The PDK used here is IHP SG13G2 with a modified .lib file: the timing, capacitance and power values were changed, while the .lef, .gds and wire RC files are unchanged. All results below are for the modified .lib, and differ from what the original PDK gives.

`config.mk`:
```
export PLATFORM = ihp-sg13g2
export DESIGN_NAME = dbus_arbiter
export DESIGN_NICKNAME = d
export VERILOG_FILES = /design/src/rtl/dbus_arbiter.sv
export SDC_FILE = /design/constraint.sdc
export NUM_CORES = 1
export LEC_CHECK = 0
export ABC_AREA = 1
export BUFFER_PORTS_ARGS = -buffer_cell sg13g2_buf_2
export CORE_UTILIZATION = 39
export DETAILED_ROUTE_END_ITERATION = 6
export LIB_FILES = /design/modified/sg13g2_stdcell_typ_1p20V_25C.lib
export PLACE_DENSITY = 0.78
export SYNTH_ARGS = -nofsm -noshare
export SYNTH_HDL_FRONTEND = slang
export SYNTH_SLANG_ARGS = --single-unit
```
`constraint.sdc`:
```
create_clock -name clk -period 1.3 [get_ports clk]
set_input_delay 0.065 -clock clk [delete_from_list [all_inputs] [get_ports clk]]
set_output_delay 0.065 -clock clk [all_outputs]
set_load 0.05 [all_outputs]
```
`src/rtl/dbus_arbiter.sv`:
```
// Two-master data-bus arbiter: master 0 (load/store path) has priority, bounded
// by a starvation counter that forces a master 1 grant after MAX_CONSEC wins.
module dbus_arbiter #(
  parameter int unsigned           ADDR_WIDTH = 32,
  parameter int unsigned           DATA_WIDTH = 32,
  parameter logic [ADDR_WIDTH-1:0] UART_BASE  = 32'h8000_0000,
  parameter logic [ADDR_WIDTH-1:0] UART_MASK  = 32'hF000_0000,
  parameter int unsigned           MAX_CONSEC = 4
) (
  input  logic                  clk,
  input  logic                  reset,
  input  logic                  m0_req,
  input  logic                  m0_we,
  input  logic [ADDR_WIDTH-1:0] m0_addr,
  input  logic [DATA_WIDTH-1:0] m0_wdata,
  output logic                  m0_gnt,
  output logic                  m0_rvalid,
  output logic [DATA_WIDTH-1:0] m0_rdata,
  input  logic                  m1_req,
  input  logic                  m1_we,
  input  logic [ADDR_WIDTH-1:0] m1_addr,
  input  logic [DATA_WIDTH-1:0] m1_wdata,
  output logic                  m1_gnt,
  output logic                  m1_rvalid,
  output logic [DATA_WIDTH-1:0] m1_rdata,
  output logic [ADDR_WIDTH-1:0] s_addr,
  output logic [DATA_WIDTH-1:0] s_wdata,
  output logic                  s_we,
  output logic                  s_re,
  output logic                  s_dmem_sel,
  output logic                  s_uart_sel,
  input  logic [DATA_WIDTH-1:0] s_rdata,
  output logic                  core_stall
);

  localparam int unsigned   CW        = (MAX_CONSEC > 0) ? $clog2(MAX_CONSEC + 1) : 1;
  localparam logic [CW-1:0] STARV_MAX = CW'(MAX_CONSEC);

  typedef enum logic [1:0] {
    IDLE = 2'd0,
    GNT0 = 2'd1,
    GNT1 = 2'd2
  } state_e;

  state_e                state_q, state_d;
  logic [CW-1:0]         starv_cnt_q, starv_cnt_d;
  logic                  m0_rvalid_q, m0_rvalid_d;
  logic                  m1_rvalid_q, m1_rvalid_d;
  logic [DATA_WIDTH-1:0] m0_rdata_q, m0_rdata_d;
  logic [DATA_WIDTH-1:0] m1_rdata_q, m1_rdata_d;
  logic                  busy;

  always_comb begin
    state_d     = state_q;
    starv_cnt_d = starv_cnt_q;
    case (state_q)
      IDLE: begin
        if (m0_req && m1_req) begin
          if (starv_cnt_q == STARV_MAX) begin
            state_d     = GNT1;
            starv_cnt_d = '0;
          end else begin
            // Only reached below STARV_MAX, so the increment saturates by construction.
            state_d     = GNT0;
            starv_cnt_d = starv_cnt_q + 1'b1;
          end
        end else if (m0_req) begin
          state_d     = GNT0;
          starv_cnt_d = '0;
        end else if (m1_req) begin
          state_d     = GNT1;
          starv_cnt_d = '0;
        end
      end
      default: state_d = IDLE;
    endcase
  end

  always_comb begin
    s_addr  = '0;
    s_wdata = '0;
    s_we    = 1'b0;
    s_re    = 1'b0;
    case (state_q)
      GNT0: begin
        s_addr  = m0_addr;
        s_wdata = m0_wdata;
        s_we    = m0_req & m0_we;
        s_re    = m0_req & ~m0_we;
      end
      GNT1: begin
        s_addr  = m1_addr;
        s_wdata = m1_wdata;
        s_we    = m1_req & m1_we;
        s_re    = m1_req & ~m1_we;
      end
      default: ;
    endcase
    busy       = (state_q == GNT0) || (state_q == GNT1);
    s_uart_sel = busy && ((s_addr & UART_MASK) == UART_BASE);
    s_dmem_sel = busy && !s_uart_sel;
  end

  always_comb begin
    m0_rvalid_d = (state_q == GNT0) && s_re;
    m1_rvalid_d = (state_q == GNT1) && s_re;
    m0_rdata_d  = m0_rvalid_d ? s_rdata : m0_rdata_q;
    m1_rdata_d  = m1_rvalid_d ? s_rdata : m1_rdata_q;
  end

  always_ff @(posedge clk or negedge reset) begin
    if (!reset) begin
      state_q     <= IDLE;
      starv_cnt_q <= '0;
      m0_rvalid_q <= 1'b0;
      m1_rvalid_q <= 1'b0;
      m0_rdata_q  <= '0;
      m1_rdata_q  <= '0;
    end else begin
      state_q     <= state_d;
      starv_cnt_q <= starv_cnt_d;
      m0_rvalid_q <= m0_rvalid_d;
      m1_rvalid_q <= m1_rvalid_d;
      m0_rdata_q  <= m0_rdata_d;
      m1_rdata_q  <= m1_rdata_d;
    end
  end

  assign m0_gnt     = (state_q == GNT0);
  assign m1_gnt     = (state_q == GNT1);
  assign m0_rvalid  = m0_rvalid_q;
  assign m1_rvalid  = m1_rvalid_q;
  assign m0_rdata   = m0_rdata_q;
  assign m1_rdata   = m1_rdata_q;
  assign core_stall = m0_req & ~m0_gnt;

endmodule

```
`ihp-sg13g2_excerpts/config.mk`:
```
# Excerpt of ihp-sg13g2/config.mk
# A value set with ?= is a default, which the design's own settings replace.
export DONT_USE_CELLS += \
sg13g2_lgcp_1 \
sg13g2_sighold \
sg13g2_slgcp_1 \
sg13g2_dfrbp_2
export MIN_ROUTING_LAYER    ?= Metal2
export MAX_ROUTING_LAYER    ?= Metal5
```
`ihp-sg13g2_excerpts/tech.lef`:
```
# Excerpt of ihp-sg13g2/lef/sg13g2_tech.lef
LAYER Metal1
  TYPE ROUTING ;
  DIRECTION HORIZONTAL ;
  PITCH 0.42 ;
  WIDTH 0.16 ;
END Metal1
LAYER Metal2
  TYPE ROUTING ;
  DIRECTION VERTICAL ;
  PITCH 0.48 ;
  WIDTH 0.20 ;
END Metal2
LAYER Metal3
  TYPE ROUTING ;
  DIRECTION HORIZONTAL ;
  PITCH 0.42 ;
  WIDTH 0.20 ;
END Metal3
LAYER Metal4
  TYPE ROUTING ;
  DIRECTION VERTICAL ;
  PITCH 0.48 ;
  WIDTH 0.20 ;
END Metal4
LAYER Metal5
  TYPE ROUTING ;
  DIRECTION HORIZONTAL ;
  PITCH 0.42 ;
  WIDTH 0.20 ;
END Metal5
# Excerpt of ihp-sg13g2/lef/sg13g2_stdcell.lef
SITE CoreSite
  CLASS CORE ;
  SIZE 0.48 BY 3.78 ;
END CoreSite
```
`ihp-sg13g2_excerpts/setRC.tcl`:
```
# Excerpt of ihp-sg13g2/setRC.tcl
# kohm/um and pF/um, for estimates until the routed wires are extracted.
set_layer_rc -layer Metal2 -resistance 2.53519E-03 -capacitance 1.69121E-04
set_layer_rc -layer Metal3 -resistance 1.54329E-03 -capacitance 1.82832E-04
set_layer_rc -layer Metal4 -resistance 6.31424E-04 -capacitance 1.66454E-04
set_layer_rc -layer Metal5 -resistance 6.84051E-04 -capacitance 8.57431E-05
set_wire_rc -signal -resistance 2.07259E-03 -capacitance 1.73072E-04
set_wire_rc -clock -resistance 2.48603E-03 -capacitance 1.44812E-04
```
`ihp-sg13g2_excerpts/modified/cells.lib`:
```
/* modified .lib (not the original values) */
/* Excerpt of the modified library that the flow read. It holds, for a selection of cell families,
   the type with the most instances after synthesis of run 1. It also covers part of the worst setup
   path after layout of run 1. Delay tables are given for some arcs of that path, cut to the rows
   and columns near its slews and loads. Of an arc's conditions, only those that set its delay on
   the path are kept. Further tables are examples, with their first few index points only.
   Everything else is left out. */
/* /design/modified/sg13g2_stdcell_typ_1p20V_25C.lib (modified) */
library (sg13g2_stdcell_typ_1p20V_25C) {
  delay_model : table_lookup;
  capacitive_load_unit (1,pf);
  leakage_power_unit : "1pW";
  time_unit : "1ns";
  voltage_unit : "1V";
  input_threshold_pct_fall : 50;
  input_threshold_pct_rise : 50;
  nom_voltage : 1.2;
  output_threshold_pct_fall : 50;
  output_threshold_pct_rise : 50;
  slew_lower_threshold_pct_fall : 20;
  slew_lower_threshold_pct_rise : 20;
  slew_upper_threshold_pct_fall : 80;
  slew_upper_threshold_pct_rise : 80;
  power_lut_template (POWER_7x7ds1) {
    variable_1 : input_transition_time;
    variable_2 : total_output_net_capacitance;
  }
  lu_table_template (TIMING_DELAY_7x7ds1) {
    variable_1 : input_net_transition;
    variable_2 : total_output_net_capacitance;
  }
  power_lut_template (passive_POWER_7x1ds1) {
    variable_1 : input_transition_time;
  }
  cell (sg13g2_a21oi_1) {
    area : 9.072;
    cell_leakage_power : 67.5414;
    pin (Y) {
      direction : "output";
      function : "!((A1*A2)+B1)";
      timing () {
        related_pin : "A1";
        timing_sense : negative_unate;
        timing_type : combinational;
        cell_rise (TIMING_DELAY_7x7ds1) {
          index_1 ("0.0186, 0.0966");
          index_2 ("0.001, 0.0234");
          values ( \
            "0.0759945, 0.289499", \
            "0.117689, 0.342082" \
          );
        }
      }
    }
    pin (A1) {
      direction : "input";
      capacitance : 0.0022303;
    }
    pin (A2) {
      direction : "input";
      capacitance : 0.00225662;
    }
    pin (B1) {
      direction : "input";
      capacitance : 0.00212993;
    }
  }
  cell (sg13g2_and2_1) {
    area : 9.072;
    cell_leakage_power : 111.464;
    pin (X) {
      direction : "output";
      function : "(A*B)";
      timing () {
        related_pin : "A";
        timing_sense : positive_unate;
        timing_type : combinational;
        cell_rise (TIMING_DELAY_7x7ds1) {
          index_1 ("0.0186, 0.0966");
          index_2 ("0.001, 0.0234, 0.039");
          values ( \
            "0.0815459, 0.166151, 0.219906", \
            "0.121139, 0.206941, 0.260603" \
          );
        }
      }
    }
    pin (A) {
      direction : "input";
      capacitance : 0.0020849;
    }
    pin (B) {
      direction : "input";
      capacitance : 0.00207962;
    }
  }
  cell (sg13g2_buf_1) {
    area : 7.2576;
    cell_leakage_power : 90.4599;
    pin (X) {
      direction : "output";
      function : "A";
    }
    pin (A) {
      direction : "input";
      capacitance : 0.00230866;
    }
  }
  cell (sg13g2_buf_2) {
    area : 9.072;
    pin (X) {
      direction : "output";
      function : "A";
      timing () {
        related_pin : "A";
        timing_sense : positive_unate;
        timing_type : combinational;
        cell_rise (TIMING_DELAY_7x7ds1) {
          index_1 ("0.0186, 0.0966, 0.174, 0.3294");
          index_2 ("0.001, 0.0468, 0.078");
          values ( \
            "0.0740102, 0.166587, 0.224356", \
            "0.123431, 0.217434, 0.275141", \
            "0.155408, 0.251366, 0.309161", \
            "0.201685, 0.303226, 0.36008" \
          );
        }
      }
    }
    pin (A) {
      direction : "input";
      capacitance : 0.00267165;
    }
  }
  cell (sg13g2_dfrbpq_1) {
    area : 48.9888;
    cell_leakage_power : 336.941;
    pin (Q) {
      direction : "output";
      function : "IQ";
    }
    pin (CLK) {
      direction : "input";
      capacitance : 0.00279738;
      internal_power () {
        rise_power (passive_POWER_7x1ds1) {
          index_1 ("0.0186, 0.0966, 0.174");
          values ( \
            "0.0117096, 0.0113001, 0.0113281" \
          );
        }
      }
    }
    pin (D) {
      direction : "input";
      capacitance : 0.00143382;
    }
    pin (RESET_B) {
      direction : "input";
      capacitance : 0.00513753;
    }
    ff (IQ,IQN) {
      clear : "RESET_B'";
      clocked_on : "CLK";
      next_state : "D";
    }
  }
  cell (sg13g2_dfrbpq_2) {
    area : 50.8032;
    pin (Q) {
      direction : "output";
      function : "IQ";
      timing () {
        related_pin : "CLK";
        timing_sense : non_unate;
        timing_type : rising_edge;
        cell_rise (TIMING_DELAY_7x7ds1) {
          index_1 ("0.0186, 0.0966");
          index_2 ("0.001, 0.0468");
          values ( \
            "0.189251, 0.270347", \
            "0.231682, 0.312767" \
          );
        }
      }
    }
    pin (CLK) {
      direction : "input";
      capacitance : 0.00280685;
    }
    pin (D) {
      direction : "input";
      capacitance : 0.00143751;
    }
    pin (RESET_B) {
      direction : "input";
      capacitance : 0.00518203;
    }
    ff (IQ,IQN) {
      clear : "RESET_B'";
      clocked_on : "CLK";
      next_state : "D";
    }
  }
  cell (sg13g2_inv_1) {
    area : 5.4432;
    cell_leakage_power : 45.9923;
    pin (Y) {
      direction : "output";
      function : "!(A)";
      internal_power () {
        related_pin : "A";
        rise_power (POWER_7x7ds1) {
          index_1 ("0.0186, 0.0966, 0.174");
          index_2 ("0.001, 0.0234");
          values ( \
            "0.00208017, 0.00267497", \
            "0.00207955, 0.00234386", \
            "0.00233092, 0.00226756" \
          );
        }
      }
    }
    pin (A) {
      direction : "input";
      capacitance : 0.00246601;
    }
  }
  cell (sg13g2_inv_4) {
    area : 10.8864;
    pin (Y) {
      direction : "output";
      function : "!(A)";
      timing () {
        related_pin : "A";
        timing_sense : negative_unate;
        timing_type : combinational;
        cell_fall (TIMING_DELAY_7x7ds1) {
          index_1 ("0.0186, 0.0966");
          index_2 ("0.001, 0.0936");
          values ( \
            "0.0309027, 0.137017", \
            "0.0607626, 0.223586" \
          );
        }
      }
    }
    pin (A) {
      direction : "input";
      capacitance : 0.00965015;
    }
  }
  cell (sg13g2_nand2_1) {
    area : 7.2576;
    cell_leakage_power : 47.1224;
    pin (Y) {
      direction : "output";
      function : "!(A*B)";
    }
    pin (A) {
      direction : "input";
      capacitance : 0.00256848;
    }
    pin (B) {
      direction : "input";
      capacitance : 0.00265053;
    }
  }
  cell (sg13g2_nand2_2) {
    area : 10.8864;
    pin (Y) {
      direction : "output";
      function : "!(A*B)";
      timing () {
        related_pin : "A";
        timing_sense : negative_unate;
        timing_type : combinational;
        cell_fall (TIMING_DELAY_7x7ds1) {
          index_1 ("0.0186, 0.0966, 0.174");
          index_2 ("0.001, 0.0468, 0.078");
          values ( \
            "0.0435816, 0.201725, 0.306126", \
            "0.0764028, 0.266719, 0.37239", \
            "0.0949213, 0.323174, 0.435326" \
          );
        }
      }
    }
    pin (A) {
      direction : "input";
      capacitance : 0.00497654;
    }
    pin (B) {
      direction : "input";
      capacitance : 0.00508469;
    }
  }
  cell (sg13g2_nor2_1) {
    area : 7.2576;
    cell_leakage_power : 85.4112;
    pin (Y) {
      direction : "output";
      function : "!(A+B)";
    }
    pin (A) {
      direction : "input";
      capacitance : 0.0022501;
    }
    pin (B) {
      direction : "input";
      capacitance : 0.0021601;
    }
  }
  cell (sg13g2_nor2_2) {
    area : 10.8864;
    pin (Y) {
      direction : "output";
      function : "!(A+B)";
      timing () {
        related_pin : "A";
        timing_sense : negative_unate;
        timing_type : combinational;
        cell_rise (TIMING_DELAY_7x7ds1) {
          index_1 ("0.0186, 0.0966, 0.174");
          index_2 ("0.001, 0.0234, 0.039");
          values ( \
            "0.0571222, 0.153994, 0.219762", \
            "0.0909557, 0.198502, 0.265424", \
            "0.108156, 0.233059, 0.303884" \
          );
        }
      }
    }
    pin (A) {
      direction : "input";
      capacitance : 0.00429446;
    }
    pin (B) {
      direction : "input";
      capacitance : 0.0041472;
    }
  }
  cell (sg13g2_o21ai_1) {
    area : 9.072;
    cell_leakage_power : 138.038;
    pin (Y) {
      direction : "output";
      function : "!((A1+A2)*B1)";
      timing () {
        related_pin : "B1";
        timing_sense : negative_unate;
        timing_type : combinational;
        when : "(!A1 * A2)";
        cell_rise (TIMING_DELAY_7x7ds1) {
          index_1 ("0.0186, 0.0966");
          index_2 ("0.001, 0.0234");
          values ( \
            "0.0432486, 0.171374", \
            "0.0824868, 0.242972" \
          );
        }
      }
      internal_power () {
        related_pin : "B1";
        rise_power (POWER_7x7ds1) {
          index_1 ("0.0186, 0.0966, 0.174");
          index_2 ("0.001, 0.0234");
          values ( \
            "0.00167436, 0.0021821", \
            "0.00152273, 0.00194875", \
            "0.00166932, 0.00180573" \
          );
        }
      }
    }
    pin (A1) {
      direction : "input";
      capacitance : 0.0030344;
    }
    pin (A2) {
      direction : "input";
      capacitance : 0.00300654;
    }
    pin (B1) {
      direction : "input";
      capacitance : 0.00288867;
    }
  }
  cell (sg13g2_or2_1) {
    area : 9.072;
    cell_leakage_power : 93.0649;
    pin (X) {
      direction : "output";
      function : "(A+B)";
      timing () {
        related_pin : "A";
        timing_sense : positive_unate;
        timing_type : combinational;
        cell_rise (TIMING_DELAY_7x7ds1) {
          index_1 ("0.0186, 0.0966, 0.174");
          index_2 ("0.001, 0.0234, 0.039");
          values ( \
            "0.108788, 0.236118, 0.319944", \
            "0.180514, 0.308854, 0.392782", \
            "0.226769, 0.356788, 0.440636" \
          );
        }
      }
    }
    pin (A) {
      direction : "input";
      capacitance : 0.00229594;
    }
    pin (B) {
      direction : "input";
      capacitance : 0.00213632;
    }
  }
}
```
The following results are with the modified .lib, not the original.
[Word-level counts from Yosys, hierarchy flattened]
Index checks and enable logic that the tools add are counted.
Operators by class
  add/subtract/negate cells: 1
  eq/ne operators: 5
  reduce and logical (&&, ||, !) cells: 10
  muxes and demuxes: 13
  bitwise gates (word level): 8
Operator list (number)
  32-bit case mux with 2 select lines: 2
  3-bit 2-to-1 mux: 4
  2-bit 2-to-1 mux: 5
  1-bit AND: 5
  1-bit logical AND: 5
  4-bit equality test, second input constant: 1
  4-bit != test, second input constant: 1
  1-bit case mux with 2 select lines: 2
  3-bit by 1-bit adder with 3-bit output, second input constant: 1
  3-bit equality test, second input constant: 1
  1-bit inverter: 3
  3-bit nonzero test: 1
  2-bit by 1-bit equality test with 1-bit output, second input constant: 1
  2-bit equality test, second input constant: 1
  2-bit logical NOT: 1
  2-bit AND reduction: 1
  1-bit logical NOT: 1
  1-bit logical OR: 1
Word-level totals
  flip-flop bits (word level): 71
  output and inout bits: 137

[Longest topological paths before layout]
Gate-level depths: netlist of run 1.
  depth after elaboration: 6
  gate-level depth with buffers: 9

[Worst setup path after synthesis of run 1]
OpenSTA, ideal clock, no wires.
  kind: reg2out
  start: register state_q[1]
  end: output port s_dmem_sel
  arrival time: 2.142 ns
  buffers on the path: 1
  stages on the path, launching flop included: 9
  required time: 1.235 ns
  setup slack: -0.907 ns
  path through: dfrbpq_1 > inv_2 > nor2_2 > buf_4 > nand2_1 > nand2_1 > nand2_1 > nor2_1 > nor2b_1
Between the ends
  word-level cells in the longest chain between the ends: 6
  elaborated cells on any way between the ends: 8
  those cells by class: eq/ne (3); mux (1); reduce/logical (4)
RTL lines
  from (decl): line 45  | state_e state_q, state_d;
  from (signal assigned): line 120  | state_q <= state_d;
  2-bit equality test / 2-bit by 1-bit equality test with 1-bit output (equally long branches): line 84  | case (state_q)
  32-bit case mux with 2 select lines (*): line 84
  named net s_addr[31]: line 26  | output logic [ADDR_WIDTH-1:0] s_addr,
  4-bit equality test (*): line 100  | s_uart_sel = busy && ((s_addr & UART_MASK) == UART_BASE);
  1-bit logical AND (*): line 100
  named net s_uart_sel: line 31  | output logic s_uart_sel,
  1-bit logical NOT (*): line 101  | s_dmem_sel = busy && !s_uart_sel;
  1-bit logical AND (*): line 101
  to (decl): line 30  | output logic s_dmem_sel,
Mark *: on every way through the listed nets, which the timed path passes. The rest lies on a longest branch.

[Worst setup path after layout of run 1]
  start: register state_q[1]
  end: output port s_addr[1]
Between the ends
  word-level cells in the longest chain between the ends: 2
  elaborated cells on any way between the ends: 3
  those cells by class: eq/ne (2); mux (1)
RTL lines (line)
  2-bit equality test / 2-bit by 1-bit equality test with 1-bit output (equally long branches): 84
  32-bit case mux with 2 select lines (*): 84
  to (decl): 26
Mark *: on every way between the ends. The rest lies on a longest branch, timed or not.

[The excerpt's cells in the synthesized netlist of run 1]
Instances and area
  inv_1: number 101, total area 549.8 um^2
  dfrbpq_1: number 71, total area 3478.2 um^2
  nand2_1: number 69, total area 500.8 um^2
  nor2_1: number 65, total area 471.7 um^2
  o21ai_1: number 63, total area 571.5 um^2
  a21oi_1: number 57, total area 517.1 um^2
  buf_1: number 14, total area 101.6 um^2
  nor2_2: number 12, total area 130.6 um^2
  buf_2: number 7, total area 63.5 um^2
  and2_1: number 2, total area 18.1 um^2
  or2_1: number 2, total area 18.1 um^2
  nand2_2: number 1, total area 10.9 um^2
  types not in the excerpt (9): number 31, total area 435.5 um^2
  all cells: number 495, total area 6867.5 um^2

[Slew, load and delay along the final worst setup path of run 1]
Loads are pin plus wire capacitance. Wire resistance can move a delay away from a plain table lookup.
Start of the path
  kind: reg2out
  clock arrival at the launching flip-flop: 0.4542 ns
Arc by arc
  dfrbpq_2: arc CLK->Q, transitions rise->rise, wire delay to the input 0.0000 ns, input transition 0.0471 ns, load 0.0149 pF, arc delay 0.2293 ns, arrival at the output 0.6835 ns
  inv_4: arc A->Y, transitions rise->fall, wire delay to the input 0.0002 ns, input transition 0.0491 ns, load 0.0149 pF, arc delay 0.0618 ns, arrival at the output 0.7455 ns
  nor2_2: arc A->Y, transitions fall->rise, wire delay to the input 0.0000 ns, input transition 0.0416 ns, load 0.0130 pF, arc delay 0.1206 ns, arrival at the output 0.8662 ns
  buf_2: arc A->X, transitions rise->rise, wire delay to the input 0.0002 ns, input transition 0.1049 ns, load 0.0109 pF, arc delay 0.1472 ns, arrival at the output 1.0136 ns
  buf_8: arc A->X, transitions rise->rise, wire delay to the input 0.0001 ns, input transition 0.0480 ns, load 0.0728 pF, arc delay 0.1288 ns, arrival at the output 1.1425 ns
  buf_8: arc A->X, transitions rise->rise, wire delay to the input 0.0016 ns, input transition 0.0644 ns, load 0.0324 pF, arc delay 0.1192 ns, arrival at the output 1.2634 ns
  buf_2: arc A->X, transitions rise->rise, wire delay to the input 0.0003 ns, input transition 0.0404 ns, load 0.0218 pF, arc delay 0.1299 ns, arrival at the output 1.3935 ns
  nand2_2: arc A->Y, transitions rise->fall, wire delay to the input 0.0003 ns, input transition 0.0720 ns, load 0.0110 pF, arc delay 0.1052 ns, arrival at the output 1.4991 ns
  o21ai_1: arc B1->Y, transitions fall->rise, wire delay to the input 0.0002 ns, input transition 0.0810 ns, load 0.0082 pF, arc delay 0.1242 ns, arrival at the output 1.6234 ns
  buf_4: arc A->X, transitions rise->rise, wire delay to the input 0.0001 ns, input transition 0.1977 ns, load 0.0564 pF, arc delay 0.2589 ns, arrival at the output 1.8824 ns
At the end point
  arrival time: 1.8836 ns
  required time: 1.2350 ns
  setup slack: -0.6486 ns

The following results are with the modified .lib, not the original.
==> impl_metrics.py, run 1 <==
metrics = {
    "cts": {
        "clock-root-buffer": "buf_4",
        "htree_levels": 4,
        "cts_buffers": 17,
        "clkSinkCount": 71,
        "clock_path_buffers": 2,
        "clk_transition_reported_paths_ps": 50,
        "cts_tree": "done",
        "clk_latency_ps": 460,
    },
    "status": {
        "status": "finished with violations",
        "violations": "max-fanout violations, negative setup slack",
    },
    "floorplanning": {
        "dieHeight_um": 168,
        "fp.dieW_um": 168,
        "tap_cells": 0,
        "start_util": 0.405,
        "die-area_sq_mm": 0.0281,
        "io_pins": 303,
        "coreArea_sq_mm": 0.0170,
        "row_count": 34,
    },
    "timing": {
        "setup_viol": 137,
        "finalWorstSetupSlack_ps": -649,
        "maxSlewHeadroom": 0.861,
        "fanout_violations": 1,
        "finalCritPeriodShare": 1.50,
        "hold_viol": 0,
        "fmax_mhz": 513,
        "worst_slew_pin_slew_ps": 348,
        "clock-skew-final_ps": 4.34,
        "rsz0062_at_grt": "true",
        "drv_slew": 0,
        "period_needed_ps": 1950,
    },
    "worst_setup_path": {
        "worst-path-max-fanout": 6,
        "path_cells": "inv_4 > nor2_2 > buf_2 > buf_8 > buf_8 > buf_2 > nand2_2 > o21ai_1 > buf_4",
        "path_buf_inv": 6,
        "required_ps": 1240,
        "path_class": "register to output port",
        "critical-path-top-delay-family": "buffers and inverters",
        "critPathLaunchType": "register",
        "end_kind": "output port",
        "slowest_delay_ps": 260,
        "worstPathArrival_ps": 1880,
        "cpMaxStageDelayCell": "buf_4",
    },
    "cells_and_area": {
        "syn2layout_area_growth_pct": 111,
        "drive_above_1_share": 0.624,
        "postLayoutCellArea_sq_mm": 0.0145,
        "seq_area_sq_mm": 0.00348,
        "multi_input_area_sq_mm": 0.00313,
        "postLayoutCoreUtil": 0.855,
        "nNetsFinal": 1117,
        "fin_cells": 958,
        "n_fill_cell": 460,
        "antennaDiodeCount": 0,
    },
    "min_path": {
        "hold_class": "primary input to register",
    },
    "placed_design": {
        "hpwl_um": 20900,
        "gp_congestion": 0.687,
        "placed_cells": 860,
        "portBuffers": 302,
        "dpl_cell_area_sq_mm": 0.0103,
    },
    "yosys": {
        "synth-warning-count": 1,
        "syn_area_per_cell_sq_um": 13.9,
        "syn_inst": 495,
        "ys_top_cells_by_count": "inv_1 (101), dfrbpq_1 (71), nand2_1 (69)",
        "synth.largest_area_cell": "dfrbpq_1",
        "yosysSeqAreaShare": 0.506,
        "synth_fp_nets": 661,
        "synth_most_common_cell": "inv_1",
        "synth_seq_cells": 71,
        "syn_area_sq_mm": 0.00687,
        "synth_top_area_share": 0.506,
        "yosys_most_used_dff": "dfrbpq_1",
        "ys_types": 21,
        "netlist_top_cells_area": "dfrbpq_1 (51%), o21ai_1 (8.3%), inv_1 (8.0%)",
    },
    "flow_run": {
        "drv_cap": 0,
    },
    "route": {
        "vias_per_cell": 5.94,
        "route.detailed.drc": 0,
        "vias": 5688,
        "ant_nets": 0,
        "dr.first_iter.drc_count": 532,
        "drt-pass1-iter-count": 5,
        "wirelength_um": 34600,
        "wire_per_inst_um": 36.1,
    },
    "global_route": {
        "grt_antenna_before_repair": 0,
        "grt_pass1_vias": 5137,
        "grt_max_degree": 17,
        "grt_pass1_wl_um": 42600,
        "grt-ovfl-total": 0,
        "grt_use_total": 0.138,
    },
    "power_and_ir_drop": {
        "p_leak_uw": 0.284,
        "ir_drop_v": 0.0181,
        "p_per_area_mw_per_mm2": 847,
    },
}
==> stage by stage <==
step	setup WS [ps]	total power, uW	setup TNS (ps)	hold slack [ps]
6_report	-649	12300	-56110	110
5_1_grt	-755	12700	-70320	135
2_1_floorplan	-275	7460	-13300	175
4_1_cts	-571	11600	-47800	-68.5
3_3_place_gp	-118	9020	-3800	347
3_5_place_dp	-401	9130	-10280	361
==> cell type report <==
cell class                 count  area share
timing repair buffer         465       0.471
clock buffer                  26      0.0327
sequential                    71       0.240
multi-input combinational    294       0.216
inverter                     102      0.0403
==> path summary, 6_finish.rpt <==
| kind | start | endpoint | slack, ps | depth (start not counted) |
|---|---|---|---|---|
| worst max-delay path | state_q[1] | s_addr[1] | -650 | 9 |
| worst min-delay path | m1_req | starv_cnt_q[1] | 110 | 5 |
| worst max register to register | state_q[1] | m0_rdata[22] | -420 | 11 |
| worst min register to register | m0_rdata[25] | m0_rdata[25] | 380 | 2 |
| max in group asynchronous | reset | m1_rdata[17] | 820 | 3 |
| min in group asynchronous | reset | m0_rdata[13] | 150 | 2 |
==> report_power, final <==
| group | switching, uW | internal (uW) | total (uW) |
|---|---|---|---|
| sequential | 477 | 4380 | 4860 |
| combinational | 3470 | 2170 | 5640 |
| clock | 639 | 1140 | 1770 |
| total | 4590 | 7690 | 12300 |
==> flip-flops by register name (all words and copies together) (netlist names) <==
name         count
m0_rdata        32
m0_rvalid        1
m1_rdata        32
m1_rvalid        1
starv_cnt_q      3
state_q          2
==> cells by family after synthesis <==
logic type | count (synthesis) | share of synthesized area
AND/OR/NAND/NOR | 164 | 0.186
AO/OA/AOI/OAI | 130 | 0.180
buffers and inverters | 130 | 0.128
flip-flops | 71 | 0.506
==> repair_timing <==
action | 4_1_cts | 5_1_grt
setup buffers | 17 | 32
gates resized for setup | 247 | 154
setup endpoints to repair | 130 | 139
endpoints found under the hold margin | 67 | 0
pin swaps | 10 | 11
hold buffers | 34 | 0
==> tightest hold or removal path, stage by stage <==
cell and delay, ps:
buf_2 100, nand2_1 100, nor3_1 100, nor2_2 100, a21oi_1 70
==> placed cells by master, fill, tap and decap left out, drive strengths merged <==
| master | instances |
|---|---|
| a21oi | 67 |
| and2 | 2 |
| buf | 457 |
| dfrbpq | 71 |
| dlygate4sd3 | 34 |
| inv | 102 |
| nand2 | 70 |
| nand3 | 2 |
| nand4 | 1 |
| nor2 | 77 |
| nor2b | 8 |
| nor3 | 2 |
| o21ai | 63 |
| or2 | 2 |
==> per-layer routing <==
metal	vias up	global-route usage	wire length (um)
Metal3	473	0.222	15200
Metal5	-	0.000502	78
Metal4	16	0.0147	3310
Metal2	2689	0.330	16100
Metal1	2510	-	-
(Power assumes the default switching activity.)
==> run 2, diff against run 1 <==
--- a/config.mk
+++ b/config.mk
@@ -11,6 +11,7 @@
 export DETAILED_ROUTE_END_ITERATION = 6
 export LIB_FILES = /design/modified/sg13g2_stdcell_typ_1p20V_25C.lib
 export PLACE_DENSITY = 0.78
+export SETUP_SLACK_MARGIN = 0.05
 export SYNTH_ARGS = -nofsm -noshare
 export SYNTH_HDL_FRONTEND = slang
 export SYNTH_SLANG_ARGS = --single-unit
The following results are with the modified .lib, not the original.
==> impl_metrics.py, run 2 (synthesized netlist as in run 1, its figures left out) <==
metrics = {
    "route": {
        "ant_nets": 0,
        "dr.first_iter.drc_count": 405,
        "wire_per_inst_um": 35.2,
        "route.detailed.drc": 0,
        "wl_metal4_um": 3130,
        "wirelength_um": 33000,
        "drt-pass1-iter-count": 5,
        "vias_per_cell": 5.88,
        "wl_metal2_um": 15200,
        "dr_wl_metal3_um": 14400,
        "vias": 5523,
    },
    "status": {
        "violations": "max-fanout violations, negative setup slack",
        "status": "finished with violations",
    },
    "timing": {
        "fanout_violations": 1,
        "rsz0062_at_grt": "true",
        "hold_viol": 0,
        "finalWorstSetupSlack_ps": -635,
        "worst_slew_pin_slew_ps": 342,
        "finalCritPeriodShare": 1.49,
        "drv_slew": 0,
        "period_needed_ps": 1940,
        "maxSlewHeadroom": 0.864,
        "fmax_mhz": 517,
        "clock-skew-final_ps": 6.05,
        "setup_viol": 136,
    },
    "min_path": {
        "hold_class": "primary input to register",
    },
    "floorplanning": {
        "dieHeight_um": 168,
        "start_util": 0.405,
        "coreArea_sq_mm": 0.0170,
        "tap_cells": 0,
        "fp.dieW_um": 168,
        "die-area_sq_mm": 0.0281,
        "row_count": 34,
        "io_pins": 303,
    },
    "cells_and_area": {
        "nNetsFinal": 1098,
        "antennaDiodeCount": 0,
        "layout_common_cells": "buf_2 (256), inv_1 (97), dfrbpq_1 (70), o21ai_1 (63), nor2_2 (61)",
        "syn2layout_area_growth_pct": 109,
        "final_common_cell": "buf_2",
        "fin_cells": 939,
        "drive_above_1_share": 0.626,
        "postLayoutCellArea_sq_mm": 0.0144,
    },
    "worst_setup_path": {
        "path_buf_inv": 5,
        "path_class": "register to output port",
        "worst-path-max-fanout": 8,
        "worstPathArrival_ps": 1870,
        "required_ps": 1240,
        "cpMaxStageDelayCell": "buf_4",
        "end_kind": "output port",
        "critPathLaunchType": "register",
        "r2r_setup_slack_ps": -400,
        "critical-path-top-delay-family": "buffers and inverters",
        "path_cells": "inv_4 > nand2_2 > buf_8 > buf_16 > buf_16 > o21ai_1 > buf_4",
        "crit_top_cell": "buf_16",
        "slowest_delay_ps": 300,
    },
    "global_route": {
        "grt_pass1_wl_um": 42000,
        "grt_pass1_vias": 5074,
        "grt-ovfl-total": 0,
        "grt_antenna_before_repair": 0,
        "grt_max_degree": 17,
        "grt_use_total": 0.136,
    },
    "cts": {
        "htree_levels": 4,
        "clk_latency_ps": 450,
        "clkSinkCount": 71,
        "clock-root-buffer": "buf_4",
        "clk_transition_reported_paths_ps": 50,
        "cts_tree": "done",
        "clock_path_buffers": 2,
        "cts_buffers": 17,
    },
    "placed_design": {
        "hpwl_um": 20300,
        "placed_cells": 846,
        "gp_congestion": 0.712,
        "dpl_cell_area_sq_mm": 0.0102,
        "portBuffers": 302,
    },
    "power_and_ir_drop": {
        "p_leak_uw": 0.283,
        "p_per_area_mw_per_mm2": 855,
        "ir_drop_v": 0.0150,
    },
    "flow_run": {
        "drv_cap": 0,
    },
}
==> run 2: cell types whose count changed in the layout (fill, tap and decap cells not counted), moves of 2 or more <==
cell,delta
buf_2,-2
buf_4,-14
nand2_2,+5
inv_4,+2
nand2_1,-5
buf_8,+8
buf_1,-11
nor2_2,-3
inv_2,-3
nor2_1,+3
==> run 2: area by class of cell <==
type                    instances  area, sq um
inverters                     102          590
fillers                       487         2600
multi-input cells             294         3130
repair buffers                446         6690
flip-flops and latches         71         3480
clock buffers                  26          474
==> run 2: metrics by stage <==
| stage | power (uW) | TNS [ps] | setup WS [ps] | util | hold WS [ps] |
|---|---|---|---|---|---|
| 2_1_floorplan | 7460 | -13300 | -275 | - | 175 |
| 5_1_grt | 12700 | -65430 | -749 | 0.847 | 123 |
| 6_report | 12300 | -49660 | -635 | 0.847 | 106 |
| 3_5_place_dp | 9090 | -13770 | -235 | 0.603 | 355 |
| 3_3_place_gp | 8970 | -6160 | -136 | 0.603 | 340 |
| 4_1_cts | 11700 | -48490 | -509 | 0.789 | 65.4 |
==> run 2: report_power, final <==
| part | switching (uW) | internal, uW | total, uW |
|---|---|---|---|
| combinational | 3440 | 2290 | 5730 |
| clock | 624 | 1130 | 1760 |
| sequential | 411 | 4380 | 4790 |
| total | 4470 | 7810 | 12300 |
==> run 2: worst paths after layout <==
path                       cells past startpoint        start             end
min                                            5       m0_req  starv_cnt_q[1]
min in group asynchronous                      2        reset     m1_rdata[4]
max in group asynchronous                      4        reset     m0_rdata[0]
max reg2reg                                   12   state_q[1]    m1_rdata[24]
max                                            7   state_q[1]       s_addr[8]
min reg2reg                                    2  m1_rdata[7]     m1_rdata[7]
==> run 2: metal layers <==
| metal | vias to the layer above | global-route usage | part of all wire |
|---|---|---|---|
| Metal1 | 2467 | - | - |
| Metal2 | 2605 | 0.335 | 0.46 |
| Metal3 | 429 | 0.213 | 0.44 |
| Metal4 | 22 | 0.0112 | 0.095 |
| Metal5 | - | 0.00113 | 0.0085 |
==> run 2: worst reg2reg max path: stages (launching register included) <==
cell	delay, ps
dfrbpq_2	230
inv_4	60
nor2_2	130
nand2_2	130
nor2_2	180
buf_8	180
buf_8	110
buf_8	90
buf_8	90
buf_8	90
buf_16	90
nor2_2	50
a21oi_1	110
==> run 2: what timing repair did <==
action	in CTS	in global routing
setup buffers	18	23
pin swaps	24	18
hold buffers	35	0
endpoints found under the setup margin	136	140
endpoints found under the hold margin	69	0
gates resized for setup	254	140
==> run 3, diff against run 2 <==
--- a/config.mk
+++ b/config.mk
@@ -10,7 +10,7 @@
 export CORE_UTILIZATION = 39
 export DETAILED_ROUTE_END_ITERATION = 6
 export LIB_FILES = /design/modified/sg13g2_stdcell_typ_1p20V_25C.lib
-export PLACE_DENSITY = 0.78
+export PLACE_DENSITY = 0.76
 export SETUP_SLACK_MARGIN = 0.05
 export SYNTH_ARGS = -nofsm -noshare
 export SYNTH_HDL_FRONTEND = slang
The following results are with the modified .lib, not the original.
==> impl_metrics.py, run 3 (synthesized netlist as in run 1, its figures left out) <==
metrics = {
    "cts": {
        "cts_tree": "done",
        "clk_latency_ps": 450,
        "htree_levels": 4,
        "clock_path_buffers": 2,
        "cts_buffers": 17,
        "clock-root-buffer": "buf_4",
        "clk_transition_reported_paths_ps": 50,
        "clkSinkCount": 71,
    },
    "placed_design": {
        "hpwl_um": 20000,
        "portBuffers": 302,
        "placed_cells": 852,
        "gp_congestion": 0.681,
    },
    "floorplanning": {
        "die-area_sq_mm": 0.0281,
        "coreArea_sq_mm": 0.0170,
        "fp.dieW_um": 168,
        "row_count": 34,
        "tap_cells": 0,
        "start_util": 0.405,
        "dieHeight_um": 168,
        "io_pins": 303,
    },
    "timing": {
        "period_needed_ps": 1980,
        "hold_ws_ps": 71.8,
        "clock-skew-final_ps": 5.05,
        "fanout_violations": 1,
        "finalCritPeriodShare": 1.52,
        "drv_slew": 0,
        "finalWorstSetupSlack_ps": -681,
        "hold_viol": 0,
        "fmax_mhz": 505,
        "setup_viol": 137,
        "worst_slew_pin_slew_ps": 309,
        "maxSlewHeadroom": 0.877,
        "rsz0062_at_grt": "true",
    },
    "route": {
        "drt-pass1-iter-count": 4,
        "wire_per_inst_um": 32.8,
        "vias": 5451,
        "wirelength_um": 31300,
        "vias_per_cell": 5.71,
        "dr.first_iter.drc_count": 401,
        "route.detailed.drc": 0,
        "ant_nets": 0,
    },
    "worst_setup_path": {
        "slowest_delay_ps": 270,
        "end_kind": "output port",
        "worstPathArrival_ps": 1920,
        "path_cells": "inv_4 > nor2_2 > buf_2 > buf_8 > buf_8 > nand2_1 > o21ai_1 > buf_2",
        "required_ps": 1240,
        "cpMaxStageDelayCell": "buf_2",
        "path_class": "register to output port",
        "critPathLaunchType": "register",
        "r2r_cells": 12,
        "worst-path-max-fanout": 7,
    },
    "power_and_ir_drop": {
        "p_leak_uw": 0.285,
        "clkPwrFrac": 0.144,
        "ir_drop_v": 0.0161,
        "switching_power_uw": 4370,
        "p_per_area_mw_per_mm2": 848,
        "p_int_uw": 7690,
        "p_comb_frac": 0.461,
        "p_total_uw": 12100,
        "swShare": 0.362,
        "power_frac_seq": 0.395,
    },
    "min_path": {
        "hold_class": "primary input to register",
        "hold_depth": 5,
    },
    "cells_and_area": {
        "fin_cells": 954,
        "multi_input_area_sq_mm": 0.00309,
        "layout_common_cells": "buf_2 (251), inv_1 (96), buf_8 (71), dfrbpq_1 (69), buf_4 (64)",
        "antennaDiodeCount": 0,
        "drive_above_1_share": 0.613,
        "syn2layout_area_growth_pct": 107,
        "seq_area_sq_mm": 0.00348,
        "final_common_cell": "buf_2",
        "n_fill_cell": 477,
        "nNetsFinal": 1113,
    },
    "global_route": {
        "grt-ovfl-total": 0,
        "grt_use_total": 0.125,
        "grt_pass1_vias": 4989,
        "grt_max_degree": 17,
        "grt_antenna_before_repair": 0,
        "grt_pass1_wl_um": 38900,
    },
    "status": {
        "violations": "max-fanout violations, negative setup slack",
        "status": "finished with violations",
    },
    "flow_run": {
        "drv_cap": 0,
    },
}
==> run 3: cell count changes in the layout (fill, tap and decap cells not counted), moves of 3 or more <==
cell,delta
inv_2,+3
nor2_2,-10
buf_8,+12
buf_4,+10
buf_2,-5
buf_1,+10
buf_16,-12
nor2_1,+10
nand2_2,+6
nand2_1,-6
a21oi_2,-5
a21oi_1,+5
==> run 3: timing repair <==
| action | in CTS | in global routing |
|---|---|---|
| pin swaps | 9 | 22 |
| hold buffers | 35 | 0 |
| endpoints found under the setup margin | 132 | 139 |
| cloned | 0 | 0 |
| resized for setup | 158 | 214 |
| setup buffers | 6 | 37 |
| endpoints found under the hold margin | 69 | 0 |
==> run 3: final timing paths <==
check,from,to,slack [ps]
setup / recovery,state_q[1],s_wdata[3],-680
hold / removal,m1_we,m1_rdata[0],70
setup reg to reg,state_q[1],m0_rdata[12],-500
hold reg to reg,m1_rdata[9],m1_rdata[9],380
max in group asynchronous,reset,state_q[1],300
min in group asynchronous,reset,m1_rdata[1],530
==> run 3: power groups by stage <==
stage	clock network [uW]	registers, uW	logic, uW
final	1740	4760	5560
after CTS	1770	4710	4810
after detailed placement	0	4740	4350
after global placement	0	4720	4260
after global routing	1870	4840	5800
after floorplan	0	6100	1350
==> run 3: final cells by class <==
class                           count  share of cell area
Sequential cell                    71               0.245
Clock buffer                       26              0.0333
Timing Repair Buffer              461               0.464
Inverter                          102              0.0411
Multi-Input combinational cell    294               0.217
==> run 3: stage by stage <==
stage	setup WS [ps]	cell area (sq um)	utilization	setup TNS, ps
4_1_cts	-522	12400	0.728	-36980
6_report	-681	14200	0.839	-62350
2_1_floorplan	-275	6970	-	-13300
3_3_place_gp	-86.5	10300	0.606	-3840
5_1_grt	-766	14200	0.839	-74180
3_5_place_dp	-183	10300	0.606	-9310
==> run 3: per-layer routing <==
layer	up-vias	wire [um]	global-route usage
Metal2	2562	14200	0.288
Metal1	2497	-	-
Metal4	29	2690	0.0134
Metal5	-	111	0
Metal3	363	14200	0.206
==> run 3: critical path, delay by kind of cell, from the launching register on <==
family | cells | cell delay (ps)
buf+inv | 5 | 770
flops | 1 | 230
simple gates | 2 | 320
compound gates | 1 | 140
